## src/rtl/can_clic_ctrl_if.sv

```systemverilog
`default_nettype none
// ============================================================================
// Module   : can_clic_ctrl_if
// Purpose  : Configuration bus and interrupt offer/return handshake between
//            the core and the CLIC controller.
// Revision : 1.0
// ============================================================================
interface can_clic_ctrl_if #(
    parameter int PRIO_BITS  = 3,
    parameter int INDEX_BITS = 2
);
    logic                  cfg_we;
    logic [INDEX_BITS-1:0] cfg_idx;
    logic                  cfg_enable;
    logic [PRIO_BITS-1:0]  cfg_prio;
    logic                  irq_valid;
    logic                  irq_ready;
    logic [INDEX_BITS-1:0] irq_id;
    logic [PRIO_BITS-1:0]  irq_prio;
    logic                  complete;

    // master is the core side, slave is the controller
    modport master (
        output cfg_we, cfg_idx, cfg_enable, cfg_prio, irq_ready, complete,
        input  irq_valid, irq_id, irq_prio
    );

    modport slave (
        input  cfg_we, cfg_idx, cfg_enable, cfg_prio, irq_ready, complete,
        output irq_valid, irq_id, irq_prio
    );
endinterface
`default_nettype wire

```

## src/rtl/can_clic_ctrl.sv

```systemverilog
`default_nettype none
// ============================================================================
// Module   : can_clic_ctrl
// Purpose  : Sequential CLIC controller: edge-detected pending state, bit-serial
//            MSB-first priority elimination, valid/ready offer and nesting stack.
// Revision : 1.0
// ============================================================================
module can_clic_ctrl #(
    parameter int PRIO_BITS  = 3,
    parameter int INDEX_BITS = 2,
    parameter int NEST_DEPTH = 4
) (
    input  logic                     clk,
    input  logic                     rst_n,
    input  logic [2**INDEX_BITS-1:0] irq_src,
    can_clic_ctrl_if.slave           bus,
    output logic [PRIO_BITS-1:0]     cur_level,
    output logic                     nest_full,
    output logic                     err_underflow
);
    localparam int c_NUM_IRQ = 2**INDEX_BITS;
    localparam int c_SP_W    = $clog2(NEST_DEPTH + 1);
    localparam int c_SI_W    = (NEST_DEPTH > 1) ? $clog2(NEST_DEPTH) : 1;
    localparam int c_J_W     = (PRIO_BITS > 1) ? $clog2(PRIO_BITS) : 1;

    typedef enum logic [1:0] {
        S_IDLE  = 2'd0,
        S_SCAN  = 2'd1,
        S_OFFER = 2'd2
    } state_t;

    state_t                r_state;
    state_t                w_state_next;

    logic [c_NUM_IRQ-1:0]  r_src_q;
    logic [c_NUM_IRQ-1:0]  r_pending;
    logic [c_NUM_IRQ-1:0]  r_enable;
    logic [PRIO_BITS-1:0]  r_prio [c_NUM_IRQ];
    logic [c_NUM_IRQ-1:0]  r_contender;
    logic [c_J_W-1:0]      r_j;

    logic [PRIO_BITS-1:0]  r_stack [NEST_DEPTH];
    logic [c_SP_W-1:0]     r_sp;
    logic [PRIO_BITS-1:0]  r_cur_level;
    logic                  r_err;

    logic                  r_valid;
    logic [INDEX_BITS-1:0] r_id;
    logic [PRIO_BITS-1:0]  r_irq_prio;

    logic [c_NUM_IRQ-1:0]  w_rise;
    logic [c_NUM_IRQ-1:0]  w_eligible;
    logic [c_NUM_IRQ-1:0]  w_bit_j;
    logic [c_NUM_IRQ-1:0]  w_survivors;
    logic [c_NUM_IRQ-1:0]  w_clr;
    logic [INDEX_BITS-1:0] w_win_id;
    logic [PRIO_BITS-1:0]  w_win_prio;
    logic                  w_nest_full;
    logic                  w_accept;
    logic                  w_start;
    logic                  w_offer_load;
    logic [c_SI_W-1:0]     w_push_idx;
    logic [c_SI_W-1:0]     w_top_idx;

    assign w_rise = irq_src & ~r_src_q;

    for (genvar gi = 0; gi < c_NUM_IRQ; gi++) begin : g_src
        assign w_eligible[gi] = r_pending[gi] & r_enable[gi] & (r_prio[gi] > r_cur_level);
        assign w_bit_j[gi]    = r_prio[gi][r_j];
    end

    // Only eliminate on this bit when at least one contender carries a 1 there
    assign w_survivors = (|(r_contender & w_bit_j)) ? (r_contender & w_bit_j) : r_contender;

    always_comb begin
        w_win_id = '0;
        for (int i = c_NUM_IRQ - 1; i >= 0; i--) begin
            if (w_survivors[i]) begin
                w_win_id = INDEX_BITS'(i);
            end
        end
    end

    assign w_win_prio  = r_prio[w_win_id];
    assign w_nest_full = (r_sp == c_SP_W'(NEST_DEPTH));
    assign w_push_idx  = r_sp[c_SI_W-1:0];
    assign w_top_idx   = c_SI_W'(r_sp - 1'b1);

    // A simultaneous complete takes precedence and leaves the offer standing
    assign w_accept = (r_state == S_OFFER) & r_valid & bus.irq_ready & ~bus.complete;

    always_comb begin
        w_clr = '0;
        if (w_accept) begin
            w_clr[r_id] = 1'b1;
        end
    end

    always_comb begin
        w_state_next = r_state;
        w_start      = 1'b0;
        w_offer_load = 1'b0;
        case (r_state)
            S_IDLE: begin
                if ((|w_eligible) && !w_nest_full && !bus.cfg_we) begin
                    w_start      = 1'b1;
                    w_state_next = S_SCAN;
                end
            end
            S_SCAN: begin
                if (bus.cfg_we) begin
                    w_state_next = S_IDLE;
                end else if (r_j == '0) begin
                    w_offer_load = 1'b1;
                    w_state_next = S_OFFER;
                end
            end
            S_OFFER: begin
                if (w_accept) begin
                    w_state_next = S_IDLE;
                end
            end
            default: begin
                w_state_next = S_IDLE;
            end
        endcase
    end

    always_ff @(posedge clk or negedge rst_n) begin
        if (!rst_n) begin
            r_state <= S_IDLE;
        end else begin
            r_state <= w_state_next;
        end
    end

    always_ff @(posedge clk or negedge rst_n) begin
        if (!rst_n) begin
            r_src_q     <= '0;
            r_pending   <= '0;
            r_enable    <= '0;
            r_contender <= '0;
            r_j         <= '0;
            r_sp        <= '0;
            r_cur_level <= '0;
            r_err       <= 1'b0;
            r_valid     <= 1'b0;
            r_id        <= '0;
            r_irq_prio  <= '0;
            for (int k = 0; k < c_NUM_IRQ; k++) begin
                r_prio[k] <= '0;
            end
            for (int k = 0; k < NEST_DEPTH; k++) begin
                r_stack[k] <= '0;
            end
        end else begin
            r_src_q   <= irq_src;
            r_pending <= (r_pending & ~w_clr) | w_rise;

            if (bus.cfg_we) begin
                r_enable[bus.cfg_idx] <= bus.cfg_enable;
                r_prio[bus.cfg_idx]   <= bus.cfg_prio;
            end

            if (w_start) begin
                r_contender <= w_eligible;
                r_j         <= c_J_W'(PRIO_BITS - 1);
            end else if (r_state == S_SCAN) begin
                r_contender <= w_survivors;
                r_j         <= r_j - 1'b1;
            end

            if (w_offer_load) begin
                r_valid    <= 1'b1;
                r_id       <= w_win_id;
                r_irq_prio <= w_win_prio;
            end else if (w_accept) begin
                r_valid <= 1'b0;
            end

            // Scans only start below full depth, so an accept always has room
            if (w_accept) begin
                r_stack[w_push_idx] <= r_cur_level;
                r_sp                <= r_sp + 1'b1;
                r_cur_level         <= r_irq_prio;
            end else if (bus.complete) begin
                if (r_sp != '0) begin
                    r_cur_level <= r_stack[w_top_idx];
                    r_sp        <= r_sp - 1'b1;
                end else begin
                    r_err <= 1'b1;
                end
            end
        end
    end

    assign bus.irq_valid = r_valid;
    assign bus.irq_id    = r_id;
    assign bus.irq_prio  = r_irq_prio;
    assign cur_level     = r_cur_level;
    assign nest_full     = w_nest_full;
    assign err_underflow = r_err;

endmodule
`default_nettype wire

```

## src/flat_wrapper.sv

```systemverilog
// flat-port wrapper written by rule: the top's interface ports become plain ports
module can_clic_ctrl_flat 
#(
    parameter int PRIO_BITS  = 3,
    parameter int INDEX_BITS = 2,
    parameter int NEST_DEPTH = 4
)
  (clk, rst_n, irq_src, cur_level, nest_full, err_underflow, bus_cfg_we, bus_cfg_idx, bus_cfg_enable, bus_cfg_prio, bus_irq_ready, bus_complete, bus_irq_valid, bus_irq_id, bus_irq_prio);
  can_clic_ctrl_if #(.PRIO_BITS(PRIO_BITS), .INDEX_BITS(INDEX_BITS)) bus_i ();
  input  logic clk;
  input  logic rst_n;
  input  logic [2**INDEX_BITS-1:0] irq_src;
  output logic [PRIO_BITS-1:0] cur_level;
  output logic nest_full;
  output logic err_underflow;
  input wire logic [$bits(bus_i.cfg_we)-1:0] bus_cfg_we;
  input wire logic [$bits(bus_i.cfg_idx)-1:0] bus_cfg_idx;
  input wire logic [$bits(bus_i.cfg_enable)-1:0] bus_cfg_enable;
  input wire logic [$bits(bus_i.cfg_prio)-1:0] bus_cfg_prio;
  input wire logic [$bits(bus_i.irq_ready)-1:0] bus_irq_ready;
  input wire logic [$bits(bus_i.complete)-1:0] bus_complete;
  output wire logic [$bits(bus_i.irq_valid)-1:0] bus_irq_valid;
  output wire logic [$bits(bus_i.irq_id)-1:0] bus_irq_id;
  output wire logic [$bits(bus_i.irq_prio)-1:0] bus_irq_prio;
  assign bus_i.cfg_we = bus_cfg_we;
  assign bus_i.cfg_idx = bus_cfg_idx;
  assign bus_i.cfg_enable = bus_cfg_enable;
  assign bus_i.cfg_prio = bus_cfg_prio;
  assign bus_i.irq_ready = bus_irq_ready;
  assign bus_i.complete = bus_complete;
  assign bus_irq_valid = bus_i.irq_valid;
  assign bus_irq_id = bus_i.irq_id;
  assign bus_irq_prio = bus_i.irq_prio;
  can_clic_ctrl #(.PRIO_BITS(PRIO_BITS), .INDEX_BITS(INDEX_BITS), .NEST_DEPTH(NEST_DEPTH)) u_core (.clk(clk), .rst_n(rst_n), .irq_src(irq_src), .bus(bus_i), .cur_level(cur_level), .nest_full(nest_full), .err_underflow(err_underflow));
endmodule
```

## config.mk

```make
export PLATFORM = asap7
export DESIGN_NAME = can_clic_ctrl_flat
export DESIGN_NICKNAME = d
export VERILOG_FILES = /design/src/rtl/can_clic_ctrl_if.sv /design/src/rtl/can_clic_ctrl.sv /design/src/flat_wrapper.sv
export SDC_FILE = /design/constraint.sdc
export NUM_CORES = 1
export LEC_CHECK = 0
export BUFFER_PORTS_ARGS = -buffer_cell BUFx3_ASAP7_75t_R
export CAP_MARGIN = 20
export CORE_MARGIN = 2
export CORE_UTILIZATION = 41
export CORNER = BC
export DETAILED_ROUTE_END_ITERATION = 12
export PLACE_DENSITY = 0.6
export SYNTH_ARGS = -nofsm -noshare
export SYNTH_HDL_FRONTEND = slang
export SYNTH_SLANG_ARGS = --single-unit
```

## constraint.sdc

```tcl
# times in ps, capacitances in fF
create_clock -name clk -period 250 [get_ports clk]
set_input_delay 37.5 -clock clk [delete_from_list [all_inputs] [get_ports clk]]
set_output_delay 37.5 -clock clk [all_outputs]
set_load 2 [all_outputs]
```

==> results of run 1 <==
-- metrics by stage --
step                utilization  instance area [um2]  power [mW]
floorplan                     -                 49.6        1.31
global placement          0.484                 54.2        1.46
detailed placement        0.484                 54.2        1.47
CTS                       0.503                 56.4        1.78
global route              0.506                 56.7        1.84
finish                    0.506                 56.7        1.78
-- synth_stat cells (2+ instances only) --
| cell type | n | area (um2) |
|---|---|---|
| AO222x2 | 3 | 0.525 |
| AO22x1 | 5 | 0.656 |
| BUFx6f | 2 | 0.292 |
| OA211x2 | 14 | 1.63 |
| AO221x1 | 5 | 0.729 |
| DFFASRHQNx1 | 57 | 21.6 |
| XNOR2x2 | 3 | 0.481 |
| OR2x2 | 2 | 0.175 |
| OR3x1 | 14 | 1.22 |
| AOI211x1 | 5 | 0.875 |
| AND2x2 | 15 | 1.31 |
| OR4x1 | 3 | 0.306 |
| BUFx2 | 9 | 0.656 |
| MAJx2 | 2 | 0.262 |
| AOI22x1 | 2 | 0.292 |
| INVx1 | 50 | 2.19 |
| OAI21x1 | 7 | 0.816 |
| NAND2x1 | 34 | 2.97 |
| NOR2x1 | 23 | 2.01 |
| AND4x1 | 3 | 0.306 |
| OA21x2 | 25 | 2.55 |
| AO21x1 | 36 | 3.15 |
| AND3x1 | 10 | 0.875 |
-- critical path, cell delays in order, from the launching register on --
cell and delay [ps]:
DFFASRHQNx1 40, BUFx3 22, INVx5 9, OR4x1 28
OA211x2 28, AO31x2 17, AO21x1 33, AO21x1 21
AO222x2 30
-- sequential cells by signal, summed over array words and instances, names as in the netlist, 2 cells and up --
register             count
u_core.r_sp              3
u_core.r_pending         4
u_core.bus.irq_prio      3
u_core.r_src_q           4
u_core.r_enable          4
u_core.bus.irq_id        2
u_core.r_contender       4
u_core.r_stack          12
u_core.r_state           2
u_core.cur_level         3
u_core.r_prio           12
u_core.r_j               2
-- how the worst min path moves through the flow --
stage                   startpoint                   end  slack (ps)  cells after the start
floorplan                    rst_n  u_core.bus.irq_id[0]          21                      0
CTS                     irq_src[1]     u_core.r_src_q[1]         0.3                      2
global placement        irq_src[2]     u_core.r_src_q[2]          38                      1
finish                       rst_n         u_core.r_j[1]         0.7                      1
detailed placement      irq_src[1]     u_core.r_src_q[1]          38                      1
global route        bus_cfg_enable    u_core.r_enable[2]           3                      2
-- power by group through the flow --
stage | clock network [mW] | registers, mW | logic (mW)
final | 0.311 | 0.542 | 0.924
after global routing | 0.326 | 0.548 | 0.964
after CTS | 0.316 | 0.542 | 0.920
after detailed placement | 0 | 0.549 | 0.916
after global placement | 0 | 0.548 | 0.915
after floorplan | 0 | 0.539 | 0.767
-- cell families (layout without fill, tap and decap cells) --
group | count (synthesis) | count (layout) | share of synthesized area
AOI/OAI and AO/OA | 107 | 107 | 0.257
and+or+nand+nor | 105 | 105 | 0.197
buffers and inverters | 63 | 112 | 0.0706
DFF | 57 | 57 | 0.459
xor gates and xnor gates | 3 | 3 | 0.0102
adders and majority gates | 2 | 2 | 0.00557
other | 1 | 57 | 0.000929
-- cell type report --
cell class / count / area (um2) / share of cell area
Multi-Input combinational cell: 217 / 22.1 / 0.391
Clock buffer: 13 / 1.79 / 0.0317
Inverter: 51 / 2.29 / 0.0404
Timing Repair Buffer: 47 / 3.99 / 0.0705
Tie cell: 57 / 2.49 / 0.0440
Tap cell: 78 / 2.27 / 0.0401
Sequential cell: 57 / 21.6 / 0.381
Clock inverter: 1 / 0.0729 / 0.00129
-- what timing repair did --
action / 4_1_cts / 5_1_grt
hold buffers: 4 / 4
hold endpoints to repair: 4 / 4
setup endpoints to repair: 0 / 0
resized for setup: 0 / 0
-- layer usage --
layer  part of all wire  global-route usage  vias to the layer above
M5                0.025              0.0169                        0
M2                 0.42               0.143                     1965
M3                 0.45               0.106                      189
M1                    -                   -                     1297
M6                    0                   0                        0
M7                    0                   0                        -
M4                0.099              0.0240                       23
==> tab_implementation.tex, run 1 <==
\begin{tabular}{lr}
\hline
Metric & Value \\
\hline
\multicolumn{2}{l}{\textbf{Place}} \\
\quad Half-perimeter wire length of the detailed placement result & 777 um \\
\quad Port Buf Inserts & 25 \\
\quad Dpl cells & 499 \\
\quad Final RePlAce weighted congestion & slightly below 0.6 \\
\quad Dpl ws & 21.0 ps \\
\multicolumn{2}{l}{\textbf{Pwr}} \\
\quad Net switching power & 0.678 mW \\
\quad Clock network power share & 0.175 \\
\quad Maximum VDD drop & 9.65 mV \\
\quad Power density of the placed cells & around 31,000 mW/mm2 \\
\quad Switching power as a share of total power & 0.381 \\
\quad Combinational group share of total power & 0.520 \\
\quad Cell leakage power & 28.0 nW \\
\quad Internal power of the cells & about 1.1 mW \\
\quad Sequential Power Share & 0.305 \\
\multicolumn{2}{l}{\textbf{Layout}} \\
\quad Commonest cells after routing, fill and taps aside & 57 x DFFASRHQNx1, 57 x TIEHIx1, 50 x INVx1 \\
\quad Proportion of layout cells with a drive suffix above 1 & 0.291 \\
\quad Layout net count & between 400 and 500 \\
\quad Post-Layout Cell Count & about 520 \\
\quad Area Overhead vs Synth & 20.3\% \\
\quad Number of fill cells in the layout & roughly 610 \\
\quad Diodes inserted & 0 \\
\multicolumn{2}{l}{\textbf{Synth}} \\
\quad Share of synthesized area occupied by flip-flops and latches & 0.459 \\
\quad Yosys warns & 1 \\
\quad Netlist area before placement & around 47 um2 \\
\quad Async SR Flop Fraction & 1.00 \\
\quad Average instance area after synthesis & 0.139 um2 \\
\quad Seq cells post-synth & 57 \\
\quad Most used DFF post-synth & DFFASRHQNx1 \\
\quad Number of cells produced by synthesis & 338 \\
\quad Synth unique cells & 32 \\
\multicolumn{2}{l}{\textbf{Detailed routing}} \\
\quad DR vias/cell & 6.67 \\
\quad Routed vias & 3,474 \\
\quad Antenna-violating nets left & 0 \\
\quad Initial DRC count & 92 \\
\quad Number of search-and-repair iterations in the first detailed-routing pass & 6 \\
\quad Routed M3 length & roughly 460 um \\
\quad Number of design rule violations left after detail routing & 0 \\
\quad Wire length the detailed router placed on M2 & 429 um \\
\quad Routed M4 length & 101 um \\
\quad Total wire length after detailed routing & roughly 1000 um \\
\quad Average wire per cell in the routed design & about 2.0 um \\
\multicolumn{2}{l}{\textbf{Global routing}} \\
\quad First-pass GRT wire length & 1610 um \\
\quad Final global-route overflow total & 0 \\
\quad Overall routing resource usage & 0.0588 \\
\quad Maximum number of pins on one net before global-route repair & between 50 and 60 \\
\quad Number of global-route vias before repair & about 3.1k \\
\multicolumn{2}{l}{\textbf{CTS}} \\
\quad Post-CTS Repair Setup Buffers & 0 \\
\quad TritonCTS clock tree & done \\
\quad Cell at the root of the clock tree & BUFx4 \\
\quad Worst-case clock buffer depth & 2 \\
\quad Clock insertion delay at the later pin of the skew report & between 40 and 50 ps \\
\quad Clock edge transition at the registers on the reported setup and hold paths & 14 ps \\
\quad Sinks on the clock net & 57 \\
\quad Clock buffer count from CTS & 9 \\
\quad CTS H-tree depth & 3 \\
\multicolumn{2}{l}{\textbf{Timing}} \\
\quad Max-slew violation count & 0 \\
\quad Least-Margin Pin Slew & 167 ps \\
\quad Hold Vio Cnt, Final & 0 \\
\quad Worst relative slew slack & 0.477 \\
\quad Post-Route Hold Slack & just under 0.7 ps \\
\quad Setup WS post-layout & 16.6 ps \\
\quad RSZ-0062 raised after global routing & false \\
\quad Part of the cycle the worst path needs & 0.934 \\
\quad Upper clock frequency limit & approximately 4.3 GHz \\
\quad Total negative slack for setup checks & 0 ps \\
\quad Number of setup violations in the final report & 0 \\
\quad Setup Skew & 2.67 ps \\
\quad Final worst path period need & 233 ps \\
\multicolumn{2}{l}{\textbf{Setup path}} \\
\quad Number of cells on the worst reg-to-reg path & 8 \\
\quad Arrival time at the worst endpoint & 274 ps \\
\quad Crit path launch type & flop \\
\quad CP Max Fanout & 9 \\
\quad Setup crit end & u\_core.bus.irq\_prio[2] \\
\quad Start point of the critical path & u\_core.r\_j[0] \\
\quad Element type at the critical path end & flop \\
\quad Critical Path RT & approximately 290 ps \\
\quad Type of the worst setup path & flop to flop \\
\quad Register-to-register setup slack & 17 ps \\
\quad Source of the worst register-to-register timing path & u\_core.r\_j[0] \\
\quad Endpoint of the worst-slack reg-to-reg timing path & u\_core.bus.irq\_prio[2] \\
\multicolumn{2}{l}{\textbf{Status}} \\
\quad Status & completed \\
\multicolumn{2}{l}{\textbf{Floorplanning}} \\
\quad Row count & 39 \\
\quad Die boundary width & 14.7 um \\
\quad Core Footprint & 112 um2 \\
\quad DIE HEIGHT & around 15 um \\
\quad Starting density of the core & 0.421 \\
\quad I/O pins & 26 \\
\quad Die outline area & 217 um2 \\
\multicolumn{2}{l}{\textbf{Hold path}} \\
\quad Kind of path behind the tightest hold check & input port to async pin \\
\multicolumn{2}{l}{\textbf{Job}} \\
\quad Maximum capacitance violations & 0 \\
\hline
\end{tabular}
No activity file was read; power rests on OpenSTA's default activity.
==> run 2, diff against run 1 <==
--- a/config.mk
+++ b/config.mk
@@ -5,13 +5,16 @@
 export SDC_FILE = /design/constraint.sdc
 export NUM_CORES = 1
 export LEC_CHECK = 0
-export BUFFER_PORTS_ARGS = -buffer_cell BUFx3_ASAP7_75t_R
+export BUFFER_PORTS_ARGS = -buffer_cell BUFx4_ASAP7_75t_R
 export CAP_MARGIN = 20
+export CELL_PAD_IN_SITES_DETAIL_PLACEMENT = 0
+export CELL_PAD_IN_SITES_GLOBAL_PLACEMENT = 1
 export CORE_MARGIN = 2
 export CORE_UTILIZATION = 41
 export CORNER = BC
 export DETAILED_ROUTE_END_ITERATION = 12
-export PLACE_DENSITY = 0.6
+export PLACE_DENSITY = 0.71
+export REMOVE_ABC_BUFFERS = 1
 export SYNTH_ARGS = -nofsm -noshare
 export SYNTH_HDL_FRONTEND = slang
 export SYNTH_SLANG_ARGS = --single-unit
==> tab_implementation.tex, run 2 (synthesis results as in run 1) <==
\begin{tabular}{lr}
\hline
Metric & Value \\
\hline
\multicolumn{2}{l}{\textbf{Status}} \\
\quad Status & completed (unchanged) \\
\multicolumn{2}{l}{\textbf{Floorplanning}} \\
\quad DIE HEIGHT & 14.7 um (unchanged) \\
\quad Core Footprint & 112 um2 (unchanged) \\
\quad Die boundary width & 14.7 um (unchanged) \\
\quad Starting density of the core & 0.421 (unchanged) \\
\quad Row count & 39 (unchanged) \\
\quad Die outline area & 217 um2 (unchanged) \\
\quad I/O pins & 26 (unchanged) \\
\multicolumn{2}{l}{\textbf{Timing}} \\
\quad Setup WS post-layout & 10.4 ps (was 16.6 ps) \\
\quad Number of setup violations in the final report & 0 (unchanged) \\
\quad Setup Skew & 3.29 ps (was 2.67 ps) \\
\quad Part of the cycle the worst path needs & 0.959 (was 0.934) \\
\quad Post-Route Hold Slack & 5.30 ps (was 0.696 ps) \\
\quad Upper clock frequency limit & 4.17 GHz (was 4.28 GHz) \\
\quad Least-Margin Pin Slew & 117 ps (was 167 ps) \\
\quad RSZ-0062 raised after global routing & false (unchanged) \\
\quad Final worst path period need & 240 ps (was 233 ps) \\
\quad Hold Vio Cnt, Final & 0 (unchanged) \\
\quad Total negative slack for setup checks & 0 ps (unchanged) \\
\quad Max-slew violation count & 0 (unchanged) \\
\quad Worst relative slew slack & 0.635 (was 0.477) \\
\multicolumn{2}{l}{\textbf{Detailed routing}} \\
\quad Average wire per cell in the routed design & 1.98 um (was 1.95 um) \\
\quad Total wire length after detailed routing & 1030 um (was 1020 um) \\
\quad DR vias/cell & 6.54 (was 6.67) \\
\quad Routed vias & 3,406 (was 3,474) \\
\quad Routed M3 length & 473 um (was 461 um) \\
\quad Antenna-violating nets left & 0 (unchanged) \\
\quad Wire length the detailed router placed on M2 & 440 um (was 429 um) \\
\quad Number of design rule violations left after detail routing & 0 (unchanged) \\
\quad Initial DRC count & 140 (was 92) \\
\quad Routed M4 length & 88 um (was 101 um) \\
\quad Number of search-and-repair iterations in the first detailed-routing pass & 4 (was 6) \\
\multicolumn{2}{l}{\textbf{Setup path}} \\
\quad Crit path launch type & flop (unchanged) \\
\quad Cell family contributing the most delay on the critical path & compound AO/OA/AOI/OAI gates (unchanged) \\
\quad Type of the worst setup path & flop to flop (unchanged) \\
\quad Critical Path RT & 283 ps (was 291 ps) \\
\quad Cells along the critical path & INVx5 -> OR4x1 -> OA211x2 -> OAI21x1 -> AO21x1 -> AO21x1 -> AO222x2 (was BUFx3 -> INVx5 -> OR4x1 -> OA211x2 -> AO31x2 -> AO21x1 -> AO21x1 -> AO222x2) \\
\quad Register-to-register setup slack & 10 ps (was 17 ps) \\
\quad Arrival time at the worst endpoint & 273 ps (was 274 ps) \\
\quad Stage delay of the slowest cell on the critical path & 63 ps (was 40 ps) \\
\quad Most repeated library cell on the critical path & AO21x1 (unchanged) \\
\quad Element type at the critical path end & flop (unchanged) \\
\quad CP Max Fanout & 7 (was 9) \\
\quad Total buffers and inverters traversed by the critical path & 1 (was 2) \\
\quad Worst-path cell with the longest stage delay & DFFASRHQNx1 (unchanged) \\
\multicolumn{2}{l}{\textbf{Place}} \\
\quad Dpl cells & 502 (was 499) \\
\quad Dpl ws & 14.2 ps (was 21.0 ps) \\
\quad Port Buf Inserts & 25 (unchanged) \\
\quad Cell area after placement & 54.8 um2 (was 54.2 um2) \\
\quad Final RePlAce weighted congestion & 0.596 (was 0.587) \\
\quad Half-perimeter wire length of the detailed placement result & 792 um (was 777 um) \\
\multicolumn{2}{l}{\textbf{Layout}} \\
\quad Diodes inserted & 0 (unchanged) \\
\quad Commonest cells after routing, fill and taps aside & 57 x DFFASRHQNx1, 57 x TIEHIx1, 50 x INVx1 (unchanged) \\
\quad Layout net count & 454 (was 455) \\
\quad Largest registers & u\_core.r\_prio (12), u\_core.r\_stack (12) (unchanged) \\
\quad Area Overhead vs Synth & 20.5\% (was 20.3\%) \\
\quad Finished Cell Area & 56.7 um2 (about the same) \\
\quad Proportion of layout cells with a drive suffix above 1 & 0.291 (unchanged) \\
\quad Post-Layout Cell Count & 521 (unchanged) \\
\quad Utilization after layout & 0.507 (was 0.506) \\
\multicolumn{2}{l}{\textbf{CTS}} \\
\quad Clock buffer count from CTS & 9 (unchanged) \\
\quad Sinks on the clock net & 57 (unchanged) \\
\quad Hold bufs inserted after CTS & 4 (unchanged) \\
\quad TritonCTS clock tree & done (unchanged) \\
\quad CTS H-tree depth & 3 (unchanged) \\
\quad Number of gates resized after cts & 0 (unchanged) \\
\quad Cell at the root of the clock tree & BUFx4 (unchanged) \\
\quad Clock insertion delay at the later pin of the skew report & 47 ps (was 45 ps) \\
\quad Post-CTS Repair Setup Buffers & 0 (unchanged) \\
\quad Worst-case clock buffer depth & 2 (unchanged) \\
\quad Clock edge transition at the registers on the reported setup and hold paths & 15 ps (was 14 ps) \\
\multicolumn{2}{l}{\textbf{Global routing}} \\
\quad Number of global-route vias before repair & 3,138 (was 3,090) \\
\quad Final global-route overflow total & 0 (unchanged) \\
\quad Overall routing resource usage & 0.0610 (was 0.0588) \\
\quad Maximum number of pins on one net before global-route repair & 58 (unchanged) \\
\quad First-pass GRT wire length & 1660 um (was 1610 um) \\
\multicolumn{2}{l}{\textbf{Job}} \\
\quad Maximum capacitance violations & 0 (unchanged) \\
\multicolumn{2}{l}{\textbf{Pwr}} \\
\quad Cell leakage power & 28.1 nW (was 28.0 nW) \\
\quad Total power & 1.75 mW (was 1.78 mW) \\
\quad Power density of the placed cells & 30,800 mW/mm2 (was 31,400 mW/mm2) \\
\quad Maximum VDD drop & 11.2 mV (was 9.65 mV) \\
\multicolumn{2}{l}{\textbf{Hold path}} \\
\quad Kind of path behind the tightest hold check & input port to flop (was input port to async pin) \\
\hline
\end{tabular}
## run 2: changes by cell type in the layout (fill, tap and decap cells not counted)
cell and delta:
BUFx4 +25, BUFx12 -2, BUFx3 -22, BUFx2 -2, INVx3 +1
## run 2: routing by layer
| layer | vias to the layer above | GRT usage | part of all wire |
|---|---|---|---|
| M3 | 165 | 0.108 | 0.46 |
| M1 | 1296 | - | - |
| M4 | 34 | 0.0220 | 0.085 |
| M7 | - | 0.000267 | 0 |
| M6 | 0 | 0.000849 | 0.0019 |
| M5 | 4 | 0.0224 | 0.026 |
| M2 | 1907 | 0.148 | 0.43 |
## run 2: final timing paths
kind,startpoint,end,cells after the start
worst max-delay path,u_core.r_j[0],u_core.bus.irq_prio[2],7
min in group asynchronous,rst_n,u_core.r_contender[2],1
max in group asynchronous,rst_n,u_core.r_stack[7],1
worst min register to register,u_core.r_src_q[0],u_core.r_pending[0],1
worst min-delay path,irq_src[0],u_core.r_src_q[0],2
worst max register to register,u_core.r_j[0],u_core.bus.irq_prio[2],7
## run 2: final cells by class
type	instances	area [um2]
clock buffers	13	1.47
clock inverters	2	0.146
fillers	627	55.3
inverters	51	2.29
multi-input cells	217	22.1
flip-flops and latches	57	21.6
well taps	78	2.27
tie cells	57	2.49
repair buffers	46	4.33
## run 2: power by group
group	switching, mW	internal (mW)
clock	0.126	0.144
sequential	0.0936	0.455
combinational	0.458	0.471
==> run 3, diff against run 2 <==
--- a/config.mk
+++ b/config.mk
@@ -5,6 +5,7 @@
 export SDC_FILE = /design/constraint.sdc
 export NUM_CORES = 1
 export LEC_CHECK = 0
+export ABC_AREA = 1
 export BUFFER_PORTS_ARGS = -buffer_cell BUFx4_ASAP7_75t_R
 export CAP_MARGIN = 20
 export CELL_PAD_IN_SITES_DETAIL_PLACEMENT = 0
@@ -14,7 +15,6 @@
 export CORNER = BC
 export DETAILED_ROUTE_END_ITERATION = 12
 export PLACE_DENSITY = 0.71
-export REMOVE_ABC_BUFFERS = 1
 export SYNTH_ARGS = -nofsm -noshare
 export SYNTH_HDL_FRONTEND = slang
 export SYNTH_SLANG_ARGS = --single-unit
==> tab_implementation.tex, run 3 <==
\begin{tabular}{lr}
\hline
Metric & Value \\
\hline
\multicolumn{2}{l}{\textbf{Detailed routing}} \\
\quad Routed M3 length & 453 um (was 473 um) \\
\quad Average wire per cell in the routed design & 1.80 um (was 1.98 um) \\
\quad Wire length the detailed router placed on M2 & 471 um (was 440 um) \\
\quad Antenna-violating nets left & 0 (unchanged) \\
\quad Initial DRC count & 74 (was 140) \\
\quad DR vias/cell & 6.27 (was 6.54) \\
\quad Uppermost metal layer occupied by signal nets & M5 (was M6) \\
\quad Total wire length after detailed routing & 1030 um (about the same) \\
\quad Number of design rule violations left after detail routing & 0 (unchanged) \\
\quad Number of search-and-repair iterations in the first detailed-routing pass & 4 (unchanged) \\
\quad Routed vias & 3,598 (was 3,406) \\
\quad Routed M4 length & 80 um (was 88 um) \\
\multicolumn{2}{l}{\textbf{Timing}} \\
\quad Setup Skew & 3.97 ps (was 3.29 ps) \\
\quad Post-Route Hold Slack & 6.62 ps (was 5.30 ps) \\
\quad RSZ-0062 raised after global routing & true (was false) \\
\quad Worst relative slew slack & 0.616 (was 0.635) \\
\quad Part of the cycle the worst path needs & 1.01 (was 0.959) \\
\quad Number of setup violations in the final report & 1 (was 0) \\
\quad Upper clock frequency limit & 3.98 GHz (was 4.17 GHz) \\
\quad Hold Vio Cnt, Final & 0 (unchanged) \\
\quad Least-Margin Pin Slew & 123 ps (was 117 ps) \\
\quad Max-slew violation count & 0 (unchanged) \\
\quad Final worst path period need & 251 ps (was 240 ps) \\
\quad Setup WS post-layout & -1.39 ps (was 10.4 ps) \\
\multicolumn{2}{l}{\textbf{Setup path}} \\
\quad Cell family contributing the most delay on the critical path & simple AND/OR/NAND/NOR gates (was compound AO/OA/AOI/OAI gates) \\
\quad Number of cells on the worst reg-to-reg path & 15 (was 7) \\
\quad Most repeated library cell on the critical path & NAND2x2 (was AO21x1) \\
\quad Register-to-register setup slack & -1 ps (was 10 ps) \\
\quad Cells along the critical path & BUFx3 -> INVx3 -> NAND2x2 -> INVx1 -> NOR2x1 -> OAI21x1 -> NAND2x2 -> OAI21x1 -> NAND2x1 -> OAI21x1 -> NAND2x2 -> INVx3 -> NAND2x1 -> NAND3x1 -> NAND2x2 (was INVx5 -> OR4x1 -> OA211x2 -> OAI21x1 -> AO21x1 -> AO21x1 -> AO222x2) \\
\quad Endpoint of the worst-slack reg-to-reg timing path & u\_core.bus.irq\_prio[2] (unchanged) \\
\quad Source of the worst register-to-register timing path & u\_core.r\_j[0] (unchanged) \\
\quad CP Max Fanout & 7 (unchanged) \\
\quad Worst-path cell with the longest stage delay & DFFASRHQNx1 (unchanged) \\
\quad Arrival time at the worst endpoint & 284 ps (was 273 ps) \\
\quad Crit path launch type & flop (unchanged) \\
\quad Total buffers and inverters traversed by the critical path & 4 (was 1) \\
\quad Element type at the critical path end & flop (unchanged) \\
\quad Stage delay of the slowest cell on the critical path & 44 ps (was 63 ps) \\
\quad Type of the worst setup path & flop to flop (unchanged) \\
\quad Critical Path RT & 282 ps (was 283 ps) \\
\multicolumn{2}{l}{\textbf{Floorplanning}} \\
\quad Core Footprint & 120 um2 (was 112 um2) \\
\quad DIE HEIGHT & 15.2 um (was 14.7 um) \\
\quad Die boundary width & 15.2 um (was 14.7 um) \\
\quad Row count & 40 (was 39) \\
\quad Die outline area & 230 um2 (was 217 um2) \\
\quad Starting density of the core & 0.428 (was 0.421) \\
\quad I/O pins & 26 (unchanged) \\
\multicolumn{2}{l}{\textbf{Place}} \\
\quad Dpl cells & 548 (was 502) \\
\quad Cell area after placement & 59.2 um2 (was 54.8 um2) \\
\quad Port Buf Inserts & 25 (unchanged) \\
\quad Final RePlAce weighted congestion & 0.582 (was 0.596) \\
\quad Half-perimeter wire length of the detailed placement result & 799 um (was 792 um) \\
\multicolumn{2}{l}{\textbf{Layout}} \\
\quad Proportion of layout cells with a drive suffix above 1 & 0.233 (was 0.291) \\
\quad Commonest cells after routing, fill and taps aside & 58 x NOR2x1, 57 x DFFASRHQNx1, 57 x TIEHIx1 (was 57 x DFFASRHQNx1, 57 x TIEHIx1, 50 x INVx1) \\
\quad Area Overhead vs Synth & 20.9\% (was 20.5\%) \\
\quad Layout net count & 504 (was 454) \\
\quad Largest registers & u\_core.r\_prio (12), u\_core.r\_stack (12) (unchanged) \\
\quad Finished Cell Area & 61.9 um2 (was 56.7 um2) \\
\quad Post-Layout Cell Count & 574 (was 521) \\
\quad Diodes inserted & 0 (unchanged) \\
\quad Most common cell after layout, fill and taps aside & NOR2x1 \\
\multicolumn{2}{l}{\textbf{Pwr}} \\
\quad Maximum VDD drop & 12.1 mV (was 11.2 mV) \\
\quad Power density of the placed cells & 28,800 mW/mm2 (was 30,800 mW/mm2) \\
\quad Cell leakage power & 31.5 nW (was 28.1 nW) \\
\multicolumn{2}{l}{\textbf{Global routing}} \\
\quad Maximum number of pins on one net before global-route repair & 58 (unchanged) \\
\quad Overall routing resource usage & 0.0563 (was 0.0610) \\
\quad Final global-route overflow total & 0 (unchanged) \\
\quad Number of global-route vias before repair & 3,206 (was 3,138) \\
\quad First-pass GRT wire length & 1650 um (was 1660 um) \\
\multicolumn{2}{l}{\textbf{Hold path}} \\
\quad Worst Hold Depth & 2 (unchanged) \\
\quad Hold Crit Start & irq\_src[0] (unchanged) \\
\quad Kind of path behind the tightest hold check & input port to flop (unchanged) \\
\quad Worst min-delay path endpoint & u\_core.r\_src\_q[0] (unchanged) \\
\multicolumn{2}{l}{\textbf{Synth}} \\
\quad Post-synthesis compound-gate area fraction & 0.238 (was 0.257) \\
\quad Biggest area contributors in the synthesized netlist & DFFASRHQNx1 42\%, NOR2x1 9.9\%, AO21x1 7.7\% (was DFFASRHQNx1 46\%, AO21x1 6.7\%, NAND2x1 6.3\%) \\
\quad Parity-gate share of the synthesized area counting xor and xnor cells & 0.00940 (was 0.0102) \\
\quad Most numerous cell in the Yosys netlist & NOR2x1 (was DFFASRHQNx1) \\
\quad Adder and majority cell fraction of the synthesized area & 0 (was 0.00557) \\
\quad Share of Yosys cell area claimed by the top area cell type & 0.422 (was 0.459) \\
\quad Netlist area before placement & 51.2 um2 (was 47.1 um2) \\
\quad Async SR Flop Fraction & 1.00 (unchanged) \\
\quad Average instance area after synthesis & 0.135 um2 (was 0.139 um2) \\
\quad Dominant cell type by area after synthesis & DFFASRHQNx1 (unchanged) \\
\quad Most used DFF post-synth & DFFASRHQNx1 (unchanged) \\
\quad Yosys warns & 1 (unchanged) \\
\quad Share of synthesized area occupied by flip-flops and latches & 0.422 (was 0.459) \\
\quad Number of cells produced by synthesis & 379 (was 338) \\
\quad Simple-gate area share of the yosys netlist & 0.249 (was 0.197) \\
\quad Synth top cells by count & 58 x NOR2x1, 57 x DFFASRHQNx1, 53 x INVx1 (was 57 x DFFASRHQNx1, 50 x INVx1, 36 x AO21x1) \\
\quad Seq cells post-synth & 57 (unchanged) \\
\quad Largest family of logic cells by synthesized area & simple AND/OR/NAND/NOR gates (was compound AO/OA/AOI/OAI gates) \\
\quad Synth unique cells & 32 (unchanged) \\
\multicolumn{2}{l}{\textbf{Status}} \\
\quad Violations in the final reports & setup timing \\
\quad Status & finished, violations left (was completed) \\
\multicolumn{2}{l}{\textbf{CTS}} \\
\quad Clock insertion delay at the later pin of the skew report & 47 ps (about the same) \\
\quad Sinks on the clock net & 57 (unchanged) \\
\quad Cell at the root of the clock tree & BUFx4 (unchanged) \\
\quad CTS H-tree depth & 3 (unchanged) \\
\quad TritonCTS clock tree & done (unchanged) \\
\quad Worst-case clock buffer depth & 2 (unchanged) \\
\quad Number of gates resized after cts & 0 (unchanged) \\
\quad Clock buffer count from CTS & 9 (unchanged) \\
\quad Clock edge transition at the registers on the reported setup and hold paths & 16 ps (was 15 ps) \\
\multicolumn{2}{l}{\textbf{Job}} \\
\quad Maximum capacitance violations & 0 (unchanged) \\
\hline
\end{tabular}
run 3: cell count changes after synthesis, sizes merged, moves of 14 or more:
cell / change
AOI21: +16
NOR2: +40
OA21: -21
OAI21: +17
OR3: -14
run 3: final cells by class:
| cell class | count | area, um2 |
|---|---|---|
| Fill cell | 686 | 57.7 |
| Multi-Input combinational cell | 246 | 25.4 |
| Sequential cell | 57 | 21.6 |
| Timing Repair Buffer | 57 | 5.39 |
| Inverter | 61 | 2.81 |
| Tie cell | 57 | 2.49 |
| Tap cell | 80 | 2.33 |
| Clock buffer | 13 | 1.57 |
| Clock inverter | 3 | 0.248 |
run 3: power by group:
group / switching [mW] / internal [mW]
Combinational: 0.525 / 0.428
Clock: 0.137 / 0.160
Sequential: 0.0994 / 0.434
Total: 0.761 / 1.02
run 3: cell families (layout without fill, tap and decap cells):
logic type | Yosys count | count (layout)
AO/OA/AOI/OAI | 112 | 112
XOR/XNOR | 3 | 3
buffers and inverters | 75 | 134
flip-flops | 57 | 57
other | 1 | 57
AND/OR/NAND/NOR | 131 | 131
run 3: per-stage QoR:
| stage | util | TNS, ps | setup slack (ps) | power [mW] |
|---|---|---|---|---|
| 5_1_grt | 0.517 | -22.8 | -9.42 | 1.86 |
| 3_3_place_gp | 0.495 | 0 | 5.84 | 1.48 |
| 3_5_place_dp | 0.495 | 0 | 3.50 | 1.48 |
| 6_report | 0.517 | -1.39 | -1.39 | 1.78 |
| 4_1_cts | 0.513 | 0 | 0.0908 | 1.77 |
| 2_1_floorplan | - | 0 | 1.81 | 1.27 |
run 3: worst max-delay path by stage:
stage / start / end / slack (ps) / cells after the start
after CTS: u_core.r_j[0] / u_core.bus.irq_prio[2] / 0.09 / 14
after floorplan: u_core.r_j[1] / u_core.bus.irq_prio[2] / 2 / 14
after detailed placement: u_core.r_j[0] / u_core.bus.irq_prio[2] / 3 / 14
after global placement: u_core.r_j[1] / u_core.bus.irq_prio[0] / 6 / 14
after global routing: u_core.r_j[0] / u_core.bus.irq_prio[2] / -9 / 15
final: u_core.r_j[0] / u_core.bus.irq_prio[2] / -1 / 15
run 3: timing repair:
| action | in CTS | in global routing |
|---|---|---|
| endpoints found under the setup margin | 0 | 3 |
| setup buffers | 0 | 5 |
| hold endpoints to repair | 4 | 1 |
| hold buffers | 4 | 1 |
run 3: layer usage:
metal  up-vias  global-route usage
M1        1400                   -
M2        2013               0.144
M3         162              0.0972
M4          23              0.0179
M5           0              0.0187
M6           0                   0
M7           -                   0
